File: config.mk
export PLATFORM = asap7
export DESIGN_NAME = noc_ring_stop
export DESIGN_NICKNAME = d
export VERILOG_FILES = /design/src/rtl/noc_pkg.sv /design/src/rtl/noc_flit_fifo.sv /design/src/rtl/noc_ring_stop.sv
export SDC_FILE = /design/constraint.sdc
export NUM_CORES = 1
export LEC_CHECK = 0
export BUFFER_PORTS_ARGS = -buffer_cell BUFx2_ASAP7_75t_R
export CORE_MARGIN = 1.5
export CORE_UTILIZATION = 53
export CORNER = TC
export DETAILED_ROUTE_END_ITERATION = 8
export PLACE_DENSITY = 0.73
export SLEW_MARGIN = 10
export SYNTH_ARGS = -nofsm -noshare
export SYNTH_HDL_FRONTEND = slang
export SYNTH_SLANG_ARGS = --single-unit
File: constraint.sdc
# times in ps, capacitances in fF
create_clock -name ACLK -period 530 [get_ports ACLK]
set_input_delay 106 -clock ACLK [delete_from_list [all_inputs] [get_ports ACLK]]
set_output_delay 106 -clock ACLK [all_outputs]
set_load 1 [all_outputs]
File: src/rtl/noc_pkg.sv
// noc_pkg: shared flit width constants, flit types and destination helper for the ring network
package noc_pkg;
  localparam int FLIT_W = 16;
  localparam int ID_W = 6;
  localparam int PAYLOAD_W = FLIT_W - ID_W;
  typedef logic [FLIT_W-1:0] flit_t;
  typedef struct packed {
    logic [ID_W-1:0]      dest;
    logic [PAYLOAD_W-1:0] payload;
  } flit_s_t;
  function automatic logic [ID_W-1:0] flit_dest(input flit_t f);
    return f[FLIT_W-1 -: ID_W];
  endfunction
endpackage

File: src/rtl/noc_flit_fifo.sv
// noc_flit_fifo: first-word-fall-through flit FIFO with full/empty flags and synchronous reset
module noc_flit_fifo #(
  parameter int DEPTH = 4,
  parameter int W = 16
) (
  input  logic         clk,
  input  logic         rst,
  input  logic         push,
  input  logic [W-1:0] din,
  input  logic         pop,
  output logic [W-1:0] dout,
  output logic         full,
  output logic         empty
);
  localparam int AW = $clog2(DEPTH);
  logic [W-1:0]  mem [DEPTH];
  logic [AW-1:0] wp, rp;
  logic [AW:0]   cnt;
  logic          do_pop, do_push;
  always_comb begin
    full = cnt == (AW+1)'(DEPTH);
    empty = cnt == '0;
    do_pop = pop & !empty;
    do_push = push & (!full | do_pop);
    dout = mem[rp];
  end
  always_ff @(posedge clk) begin
    if (rst) begin
      wp <= '0;
      rp <= '0;
      cnt <= '0;
    end else begin
      if (do_push) begin
        mem[wp] <= din;
        wp <= wp + 1'b1;
      end
      if (do_pop) rp <= rp + 1'b1;
      cnt <= cnt + (AW+1)'(do_push) - (AW+1)'(do_pop);
    end
  end
endmodule

File: src/rtl/noc_ring_stop.sv
// noc_ring_stop: ring stop that injects GPU flits, ejects flits addressed to NODE_ID and forwards the rest
module noc_ring_stop import noc_pkg::*; #(
  parameter int NODE_ID = 14,
  parameter int ID_W = 6,
  parameter int FLIT_W = 16,
  parameter int INJ_DEPTH = 4,
  parameter int EJ_DEPTH = 4,
  parameter int STARVE_LIMIT = 8
) (
  input  logic              ACLK,
  input  logic              ARESET,
  input  logic [FLIT_W-1:0] gpu_data_in,
  input  logic              gpu_valid_in,
  output logic              gpu_ready_out,
  output logic [FLIT_W-1:0] gpu_data_out,
  output logic              gpu_valid_out,
  input  logic              gpu_ready_in,
  input  logic [FLIT_W-1:0] ring_data_in,
  input  logic              ring_valid_in,
  output logic              ring_ready_out,
  output logic [FLIT_W-1:0] ring_data_out,
  output logic              ring_valid_out,
  input  logic              ring_ready_in,
  output logic [15:0]       stat_inj,
  output logic [15:0]       stat_ej,
  output logic [15:0]       stat_pass
);
  localparam int SW = $clog2(STARVE_LIMIT + 1);
  logic [FLIT_W-1:0] inj_head;
  logic              inj_full, inj_empty, ej_full, ej_empty;
  logic              is_local, out_free, t_req, i_req, grant_inj, grant_transit, ej_push, ej_pop;
  logic [SW-1:0]     starve;
  always_comb begin
    is_local = flit_dest(flit_t'(ring_data_in)) == ID_W'(NODE_ID);
    out_free = !ring_valid_out | ring_ready_in;
    t_req = ring_valid_in & !is_local;
    i_req = !inj_empty;
    grant_inj = out_free & i_req & (!t_req | starve == SW'(STARVE_LIMIT));
    grant_transit = out_free & t_req & !grant_inj;
    gpu_ready_out = !ARESET & !inj_full;
    ring_ready_out = !ARESET & ring_valid_in & (is_local ? !ej_full : grant_transit);
    ej_push = ring_valid_in & ring_ready_out & is_local;
    gpu_valid_out = !ej_empty;
    ej_pop = gpu_valid_out & gpu_ready_in;
  end
  noc_flit_fifo #(.DEPTH(INJ_DEPTH), .W(FLIT_W)) u_inj (
    .clk(ACLK), .rst(ARESET), .push(gpu_valid_in & gpu_ready_out), .din(gpu_data_in),
    .pop(grant_inj), .dout(inj_head), .full(inj_full), .empty(inj_empty)
  );
  noc_flit_fifo #(.DEPTH(EJ_DEPTH), .W(FLIT_W)) u_ej (
    .clk(ACLK), .rst(ARESET), .push(ej_push), .din(ring_data_in),
    .pop(ej_pop), .dout(gpu_data_out), .full(ej_full), .empty(ej_empty)
  );
  always_ff @(posedge ACLK) begin
    if (ARESET) begin
      ring_valid_out <= 1'b0;
      ring_data_out <= '0;
      starve <= '0;
      stat_inj <= '0;
      stat_ej <= '0;
      stat_pass <= '0;
    end else begin
      if (out_free) begin
        ring_valid_out <= grant_inj | grant_transit;
        ring_data_out <= grant_inj ? inj_head : grant_transit ? ring_data_in : ring_data_out;
      end
      starve <= grant_inj ? '0 : (out_free & t_req & i_req) ? starve + 1'b1 : starve;
      if (grant_inj) stat_inj <= stat_inj + 1'b1;
      if (ej_pop) stat_ej <= stat_ej + 1'b1;
      if (grant_transit) stat_pass <= stat_pass + 1'b1;
    end
  end
endmodule
==> summary.txt, run 1 <==
Yosys
  – Synth top area cells: DFFHQNx1, NAND2x1, AO21x1
  – Flops & latches, synth: 215
  – Share of the synthesized area in the top cell type: 44.2%
  – Area leader, netlist: DFFHQNx1
  – Unique masters post-synth: 30
  – Seq/Total Area, Yosys: 44.2%
  – Syn nets: 1178
  – Syn Inst Count: 1139
  – Mapped cell area: 142 sq um
  – Mean post-synth cell area: 0.124 sq um
  – Ys Warns: 1

Global route
  – GRT Total Usage: 8.16%
  – First-pass GRT wire length: 4110 um
  – Vias in the first global route: 8583
  – Largest net degree at the start of global routing: 70
  – Gr ovfl total: 0

Finish
  – Post-route insts no fill: 1377
  – Fin area: 158 sq um
  – Area grow syn2layout: 11.3%
  – Share of cells above drive strength 1: 30.9%
  – ANT cells: 0
  – Fin nets: 1276

Clock tree
  – Max clock buf depth: 3
  – Clock buffers created by TritonCTS: 26
  – Clk slew on worst S/H paths: 16 ps
  – CTS Sinks: 215
  – Hold-fix buffers at CTS: 0
  – Number of setup buffers added after CTS: 0
  – CTS HTree Levels: 1
  – Worst-Skew Late Latency: 99 ps
  – Post-cts resize count: 0
  – CTS root buffer: BUFx4
  – CTS tree: done

Critical path
  – CP Max Fanout: 64
  – RR Startpoint: u_inj.cnt[1]
  – Worst-case reg-to-reg path depth: 6
  – Crit path cell chain: BUFx3, NAND2x1, OA211x2, AO21x1, BUFx2
  – CP Data Arrival Time: 369 ps
  – Crit start category: flop
  – Critical Path RT: 424 ps
  – Reg2Reg Setup Slack: 171 ps
  – Reg2reg end: stat_inj[14]
  – Crit path kind: reg -> out
  – Critical path's slowest cell: BUFx3
  – Crit. End Element: primary output
  – Crit-path max cell delay: 83 ps

Floorplanning
  – CORE AREA: 264 sq um
  – Die Area: 375 sq um
  – Die X: 19.4 um
  – Top Ports: 122
  – Starting density of the core: 53.7%
  – # rows: 60
  – Die H: 19.4 um

Routing
  – WL/cell: 1.86 um
  – Drt total wl: 2570 um
  – Routed vias: 9313
  – # DRC: 0
  – Final ANT Viol Nets: 0
  – First-pass DRT Iterations: 4
  – Initial DRC count: 260
  – Vias per inst: 6.76

Timing
  – Unrepaired setup endpoints after global routing: false
  – Final Critical Period: 475 ps
  – PnR worst setup slack: 55.2 ps
  – Layout Skew: 8.39 ps
  – Setup TNS: 0 ps
  – Slew @ Worst Pin: 205 ps
  – Tcrit/Tclk final: 89.6%
  – Final Setup Violations: 0
  – Max Fclk: 2.11 GHz
  – Max-slew violation count: 0
  – Slew HR: 36.0%
  – Final Hold Fails: 0

Placement
  – Global placer's final weighted congestion: 0.525
  – DPL Wire Length: 1740 um
  – Placed cell areas: 151 sq um
  – Dpl ws: 91.7 ps
  – # port buffers: 121
  – Placed cell count: 1329

Power
  – Cell Pwr Density: 9370 mW/mm^2
  – Static Leak: 149 nW
  – Worst IR Drop VDD: 3.96 mV
  – Power, Total: 1.48 mW

Worst hold path
  – Min-Delay Path Class: in -> reg
  – Worst hold path startpoint: gpu_data_in[6]
  – Endpoint, Worst Hold: u_inj.mem[3][6]
  – Hold depth: 2

Run
  – Max_cap viols: 0

Outcome
  – Status: finished, final reports clean
==> final cells by class <==
type,instances,area [sq um]
Tap cell,120,3.50
Clock buffer,47,7.10
Fill cell,1463,106
Inverter,161,7.06
Multi-Input combinational cell,697,67.2
Sequential cell,215,62.7
Clock inverter,1,0.0729
Timing Repair Buffer,136,10.2
==> registers in the layout, summed over array words and instances, names as in the netlist, named ones only <==
name	cells
ring_data_out	16
ring_valid_out	1
starve	4
stat_ej	16
stat_inj	16
stat_pass	16
u_ej.cnt	3
u_ej.mem	64
u_ej.rp	2
u_ej.wp	2
u_inj.cnt	3
u_inj.mem	64
u_inj.rp	2
u_inj.wp	2
==> report_power, final <==
| group | switching (mW) | internal, mW |
|---|---|---|
| registers | 0.0680 | 0.630 |
| clock network | 0.170 | 0.249 |
| logic | 0.158 | 0.204 |
==> placed cells by master, fill, tap and decap left out, types with 2 or more instances in the layout <==
cell type / count
XOR2x2: 3
BUFx3: 14
AO221x1: 2
BUFx2: 129
OR4x1: 31
AND2x2: 50
AO32x1: 6
OR3x1: 33
AND3x1: 55
BUFx4f: 8
OAI21x1: 18
OA21x2: 64
OR2x2: 15
OR5x1: 12
AND4x1: 2
XNOR2x2: 18
NAND2x1: 129
OA211x2: 50
DFFHQNx2: 2
BUFx4: 3
DFFHQNx1: 213
BUFx8: 23
AOI21x1: 3
BUFx10: 4
NOR2x1: 83
INVx1: 160
AO21x1: 115
==> metrics by stage <==
stage	hold slack, ps	utilization, %
after global routing	27.6	59.8
after CTS	31.0	59.8
after detailed placement	50.7	57.0
after global placement	50.7	57.0
final	34.3	59.8
after floorplan	49.5	-
==> per-layer routing <==
metal	share of wire, %	GRT usage (%)	wire length (um)
M7	0	0	0
M6	0	0	0
M5	4.2	1.98	109
M4	7.7	2.07	197
M3	47	16.3	1210
M2	41	19.4	1050
==> synth_stat cells <==
cell,n
BUFx2,64
NOR2x1,83
AND2x2,50
AOI211x1,1
AOI221x1,1
AO21x1,115
XOR2x2,3
NAND3x1,1
FAx1,1
OR3x1,33
NOR3x1,1
AO221x1,2
OA211x2,50
AND4x1,2
XNOR2x1,1
OA21x2,64
BUFx3,2
NAND2x1,129
AND3x2,1
OAI21x1,18
OR2x2,15
XNOR2x2,18
AOI21x1,3
DFFHQNx1,215
AO32x1,6
AND3x1,55
INVx1,161
OR5x1,12
OR4x1,31
AND5x1,1
==> worst max-delay path by stage <==
stage	endpoint	cells past startpoint
final	gpu_data_out[7]	5
after global routing	gpu_data_out[7]	5
after CTS	gpu_data_out[3]	5
after detailed placement	gpu_ready_out	5
after global placement	gpu_ready_out	5
after floorplan	u_inj.cnt[2]	9
==> logic make-up (layout without fill, tap and decap cells) <==
| kind of cell | Yosys count | in the layout | share of synthesized area, % |
|---|---|---|---|
| flip-flops | 215 | 215 | 44.2 |
| XOR/XNOR | 22 | 22 | 2.50 |
| AND/OR/NAND/NOR | 414 | 414 | 26.3 |
| AO/OA/AOI/OAI | 260 | 260 | 18.5 |
| buffers and inverters | 227 | 345 | 8.38 |
| adder cells (fa/ha/maj) | 1 | 1 | 0.144 |
==> critical path, delay by kind of cell (launching register included) <==
kind,cells,cell delay [ps]
AO/OA/AOI/OAI,2,67
buffers and inverters,2,103
flip-flops,1,55
AND/OR/NAND/NOR,1,18
Power figures use the tool's default switching activity.
==> run 2: changes to the inputs <==
- clock period: 530 -> 550 ps (I/O delays scaled with it)
==> summary.txt, run 2 (synthesis results as in run 1) <==
Routing
  – # DRC: 0 (unchanged)
  – Vias per inst: 6.87 (was 6.76)
  – First-pass DRT Iterations: 3 (was 4)
  – WL/cell: 1.88 um (was 1.86 um)
  – Initial DRC count: 216 (was 260)
  – Final ANT Viol Nets: 0 (unchanged)
  – Routed vias: 9439 (was 9313)
  – Drt total wl: 2580 um (was 2570 um)

Timing
  – Final Hold Fails: 0 (unchanged)
  – PnR worst setup slack: 109 ps (was 55.2 ps)
  – Slew @ Worst Pin: 191 ps (was 205 ps)
  – Slew HR: 40.3% (was 36.0%)
  – Layout Skew: 7.56 ps (was 8.39 ps)
  – WHS: 37.9 ps (was 34.3 ps)
  – Final Setup Violations: 0 (unchanged)
  – Tcrit/Tclk final: 80.2%
  – Final Critical Period: 441 ps
  – Max Fclk: 2.27 GHz
  – Unrepaired setup endpoints after global routing: false (unchanged)
  – Setup TNS: 0 ps (unchanged)
  – Max-slew violation count: 0 (unchanged)

Critical path
  – Critical Path Most Common Cell: BUFx2
  – Crit. End Element: primary output (unchanged)
  – Crit-path max cell delay: 66 ps (was 83 ps)
  – Critical Path RT: 440 ps (was 424 ps)
  – CP delay by family, top: compound AO/OA/AOI/OAI gates (was buffers and inverters)
  – Critical path's slowest cell: AO221x1 (was BUFx3)
  – Buf/Inv on CP: 3 (was 2)
  – Crit path cell chain: BUFx2, INVx1, AND4x1, AO221x1, NOR2x1, OA21x2, BUFx2 (was BUFx3, NAND2x1, OA211x2, AO21x1, BUFx2)
  – CP Max Fanout: 12 (was 64)
  – CP Data Arrival Time: 331 ps (was 369 ps)
  – Crit start category: primary input (was flop)
  – Crit path kind: in -> out (was reg -> out)

Floorplanning
  – CORE AREA: 264 sq um (unchanged)
  – Starting density of the core: 53.7% (unchanged)
  – Top Ports: 122 (unchanged)
  – Die H: 19.4 um (unchanged)
  – Die X: 19.4 um (unchanged)
  – # rows: 60 (unchanged)
  – Die Area: 375 sq um (unchanged)

Clock tree
  – Hold-fix buffers at CTS: 0 (unchanged)
  – Max clock buf depth: 3 (unchanged)
  – CTS tree: done (unchanged)
  – Clk slew on worst S/H paths: 16 ps (about the same)
  – Post-cts resize count: 0 (unchanged)
  – CTS HTree Levels: 1 (unchanged)
  – Clock buffers created by TritonCTS: 26 (unchanged)
  – CTS root buffer: BUFx4 (unchanged)
  – CTS Sinks: 215 (unchanged)
  – Number of setup buffers added after CTS: 0 (unchanged)
  – Worst-Skew Late Latency: 97 ps (was 99 ps)

Finish
  – Most common cell after layout, fill and taps aside: DFFHQNx1 (unchanged)
  – Fin area: 157 sq um (was 158 sq um)
  – Largest regs: u_ej.mem: 64 flops, u_inj.mem: 64 flops (unchanged)
  – ANT cells: 0 (unchanged)
  – Area grow syn2layout: 10.7% (was 11.3%)
  – Fin nets: 1276 (unchanged)
  – Most frequent cells in the layout: DFFHQNx1, INVx1, BUFx2 (was DFFHQNx1, INVx1, NAND2x1, BUFx2, AO21x1)
  – Share of cells above drive strength 1: 30.6% (was 30.9%)

Power
  – Cell Pwr Density: 8790 mW/mm^2 (was 9370 mW/mm^2)
  – Static Leak: 148 nW (was 149 nW)
  – Worst IR Drop VDD: 3.90 mV (was 3.96 mV)

Global route
  – Gr ovfl total: 0 (unchanged)
  – First-pass GRT wire length: 4130 um (was 4110 um)
  – Vias in the first global route: 8537 (was 8583)
  – Largest net degree at the start of global routing: 71 (was 70)
  – GRT Total Usage: 8.22% (was 8.16%)

Placement
  – Global placer's final weighted congestion: 0.529 (was 0.525)
  – DPL Wire Length: 1760 um (was 1740 um)
  – Placed cell areas: 151 sq um (about the same)
  – Dpl ws: 106 ps (was 91.7 ps)
  – # port buffers: 121 (unchanged)

Worst hold path
  – Min-Delay Path Class: in -> reg (unchanged)

Run
  – Max_cap viols: 0 (unchanged)

Outcome
  – Status: finished, final reports clean (unchanged)
## run 2: through the flow
| step | instances | power [mW] | utilization [%] |
|---|---|---|---|
| 6_report | 1373 | 1.38 | 59.4 |
| 5_1_grt | 1373 | 1.42 | 59.4 |
| 4_1_cts | 1373 | 1.39 | 59.4 |
| 3_5_place_dp | 1329 | 1.04 | 57.1 |
| 3_3_place_gp | 1329 | 1.03 | 57.1 |
| 2_1_floorplan | 1139 | 0.982 | - |
## run 2: routing by layer
| metal | share of wire, % | wire (um) | track usage, % |
|---|---|---|---|
| M2 | 41 | 1060 | 19.1 |
| M3 | 48 | 1230 | 16.7 |
| M4 | 7.1 | 184 | 1.98 |
| M5 | 3.8 | 97 | 2.11 |
| M6 | 0 | 0 | 0 |
| M7 | 0 | 0 | 0 |
## run 2: layout make-up
class                      count  area, sq um
fill                        1427          107
inverter                     161         7.06
clock buffer                  44         6.18
tap                          120         3.50
timing repair buffer         136         10.3
sequential                   215         62.7
multi-input combinational    697         67.2
## run 2: where the power goes
group          internal (mW)  switching (mW)  leakage [nW]
logic                  0.196           0.151          92.4
clock network          0.203           0.157          7.96
registers              0.608          0.0663          47.5
total                   1.01           0.373           148
## run 2: path summary, 6_finish.rpt
kind / to / slack, ps / cells past startpoint / startpoint
setup / recovery: ring_ready_out / 109 / 7 / ring_data_in[14]
hold reg to reg: u_ej.mem[3][13] / 51 / 1 / u_ej.mem[3][13]
setup reg to reg: u_inj.cnt[2] / 170 / 9 / u_inj.cnt[1]
hold / removal: u_inj.mem[2][14] / 38 / 2 / gpu_data_in[14]
==> run 3: changes to the inputs <==
- clock period: 550 -> 460 ps (I/O delays scaled with it)
==> summary.txt, run 3 (synthesis results as in run 1) <==
Power
  – Cell Pwr Density: 10700 mW/mm^2 (was 8790 mW/mm^2)
  – Static Leak: 150 nW (was 148 nW)
  – Worst IR Drop VDD: 4.96 mV (was 3.90 mV)

Floorplanning
  – Die X: 19.4 um (unchanged)
  – Starting density of the core: 53.7% (unchanged)
  – Top Ports: 122 (unchanged)
  – # rows: 60 (unchanged)
  – Die Area: 375 sq um (unchanged)
  – Die H: 19.4 um (unchanged)
  – CORE AREA: 264 sq um (unchanged)

Critical path
  – CP Max Fanout: 17 (was 12)
  – Buf/Inv on CP: 3 (unchanged)
  – Crit path kind: reg -> out (was in -> out)
  – CP Data Arrival Time: 345 ps (was 331 ps)
  – Crit. End Element: primary output (unchanged)
  – Critical path's slowest cell: OA211x2 (was AO221x1)
  – Crit path cell chain: BUFx3, INVx1, OA211x2, AO21x1, BUFx2 (was BUFx2, INVx1, AND4x1, AO221x1, NOR2x1, OA21x2, BUFx2)
  – Crit start category: flop (was primary input)
  – Critical Path RT: 368 ps (was 440 ps)
  – CP delay by family, top: buffers and inverters (was compound AO/OA/AOI/OAI gates)
  – Crit-path max cell delay: 61 ps (was 66 ps)

Global route
  – GRT Total Usage: 8.14% (was 8.22%)
  – Vias in the first global route: 8644 (was 8537)
  – Largest net degree at the start of global routing: 57 (was 71)
  – First-pass GRT wire length: 4080 um (was 4130 um)
  – Gr ovfl total: 0 (unchanged)

Routing
  – Routed vias: 9395 (was 9439)
  – Drt total wl: 2550 um (was 2580 um)
  – Initial DRC count: 217 (was 216)
  – Vias per inst: 6.80 (was 6.87)
  – # DRC: 0 (unchanged)
  – First-pass DRT Iterations: 4 (was 3)
  – Final ANT Viol Nets: 0 (unchanged)
  – WL/cell: 1.85 um (was 1.88 um)

Timing
  – WHS: 18.6 ps (was 37.9 ps)
  – Slew HR: 47.7% (was 40.3%)
  – Final Critical Period: 437 ps
  – Layout Skew: 7.73 ps (was 7.56 ps)
  – Unrepaired setup endpoints after global routing: false (unchanged)
  – Setup TNS: 0 ps (unchanged)
  – Slew @ Worst Pin: 167 ps (was 191 ps)
  – Max Fclk: 2.29 GHz
  – Tcrit/Tclk final: 95.0%
  – Final Setup Violations: 0 (unchanged)
  – Max-slew violation count: 0 (unchanged)
  – Final Hold Fails: 0 (unchanged)

Finish
  – Most common cell after layout, fill and taps aside: DFFHQNx1 (unchanged)
  – Largest regs: u_ej.mem: 64 flops, u_inj.mem: 64 flops (unchanged)
  – Fin area: 158 sq um (was 157 sq um)
  – ANT cells: 0 (unchanged)
  – Most frequent cells in the layout: DFFHQNx1, INVx1, NAND2x1 (was DFFHQNx1, INVx1, BUFx2)
  – Area grow syn2layout: 11.7% (was 10.7%)
  – Share of cells above drive strength 1: 31.1% (was 30.6%)
  – Fin nets: 1280 (was 1276)

Clock tree
  – Clk slew on worst S/H paths: 16 ps (about the same)
  – CTS HTree Levels: 1 (unchanged)
  – CTS root buffer: BUFx4 (unchanged)
  – Worst-Skew Late Latency: 99 ps (was 97 ps)
  – Max clock buf depth: 3 (unchanged)
  – Number of setup buffers added after CTS: 0 (unchanged)
  – Clock buffers created by TritonCTS: 26 (unchanged)
  – Post-cts resize count: 0 (unchanged)
  – CTS Sinks: 215 (unchanged)
  – CTS tree: done (unchanged)
  – Hold-fix buffers at CTS: 0 (unchanged)

Placement
  – DPL Wire Length: 1730 um (was 1760 um)
  – # port buffers: 121 (unchanged)
  – Global placer's final weighted congestion: 0.528 (was 0.529)
  – Placed cell areas: 151 sq um (about the same)

Worst hold path
  – Min-Delay Path Class: in -> reg (unchanged)

Run
  – Max_cap viols: 0 (unchanged)

Outcome
  – Status: finished, final reports clean (unchanged)
[run 3: worst register-to-register path, stage delays in order (launching register included)]
cell      delay (ps)
DFFHQNx1          74
AND3x1            51
OR2x2             32
INVx1             30
AND3x1            35
OR3x1             38
FAx1              28
XOR2x2            32
XNOR2x2           28
AND2x2            19
[run 3: final cells by class]
type	instances	area (sq um)
clock buffers	48	7.17
fillers	1471	106
inverters	161	7.06
multi-input cells	697	67.2
flip-flops and latches	215	62.7
well taps	120	3.50
repair buffers	140	10.7
[run 3: stage by stage]
| stage | setup WS [ps] | instances | util, % | power [mW] |
|---|---|---|---|---|
| final | 23.2 | 1381 | 60.0 | 1.70 |
| after global placement | 48.8 | 1332 | 57.2 | 1.24 |
| after detailed placement | 46.9 | 1332 | 57.2 | 1.24 |
| after global routing | 0.179 | 1381 | 60.0 | 1.76 |
| after floorplan | 71.2 | 1139 | - | 1.17 |
| after CTS | 11.9 | 1380 | 59.9 | 1.71 |
[run 3: metal layers]
metal	track usage (%)	vias up	wire length, um
M6	0	0	0
M3	16.4	425	1200
M5	2.28	0	116
M4	2.10	108	203
M1	-	3934	-
M7	0	-	0
M2	18.9	4928	1040
[run 3: path summary, 6_finish.rpt]
path	start	cells past startpoint	endpoint	slack, ps
setup / recovery	flop	5	gpu_data_out[3]	23
hold / removal	gpu_data_in[6]	2	u_inj.mem[3][6]	19
setup reg to reg	u_inj.cnt[0]	9	u_inj.cnt[2]	80
hold reg to reg	u_ej.mem[0][12]	1	u_ej.mem[0][12]	51
[run 3: power by group]
group / total (mW) / switching [mW] / leakage, nW / internal (mW)
clock network: 0.482 / 0.196 / 9.46 / 0.286
logic: 0.420 / 0.185 / 93.3 / 0.236
registers: 0.800 / 0.0742 / 47.5 / 0.726
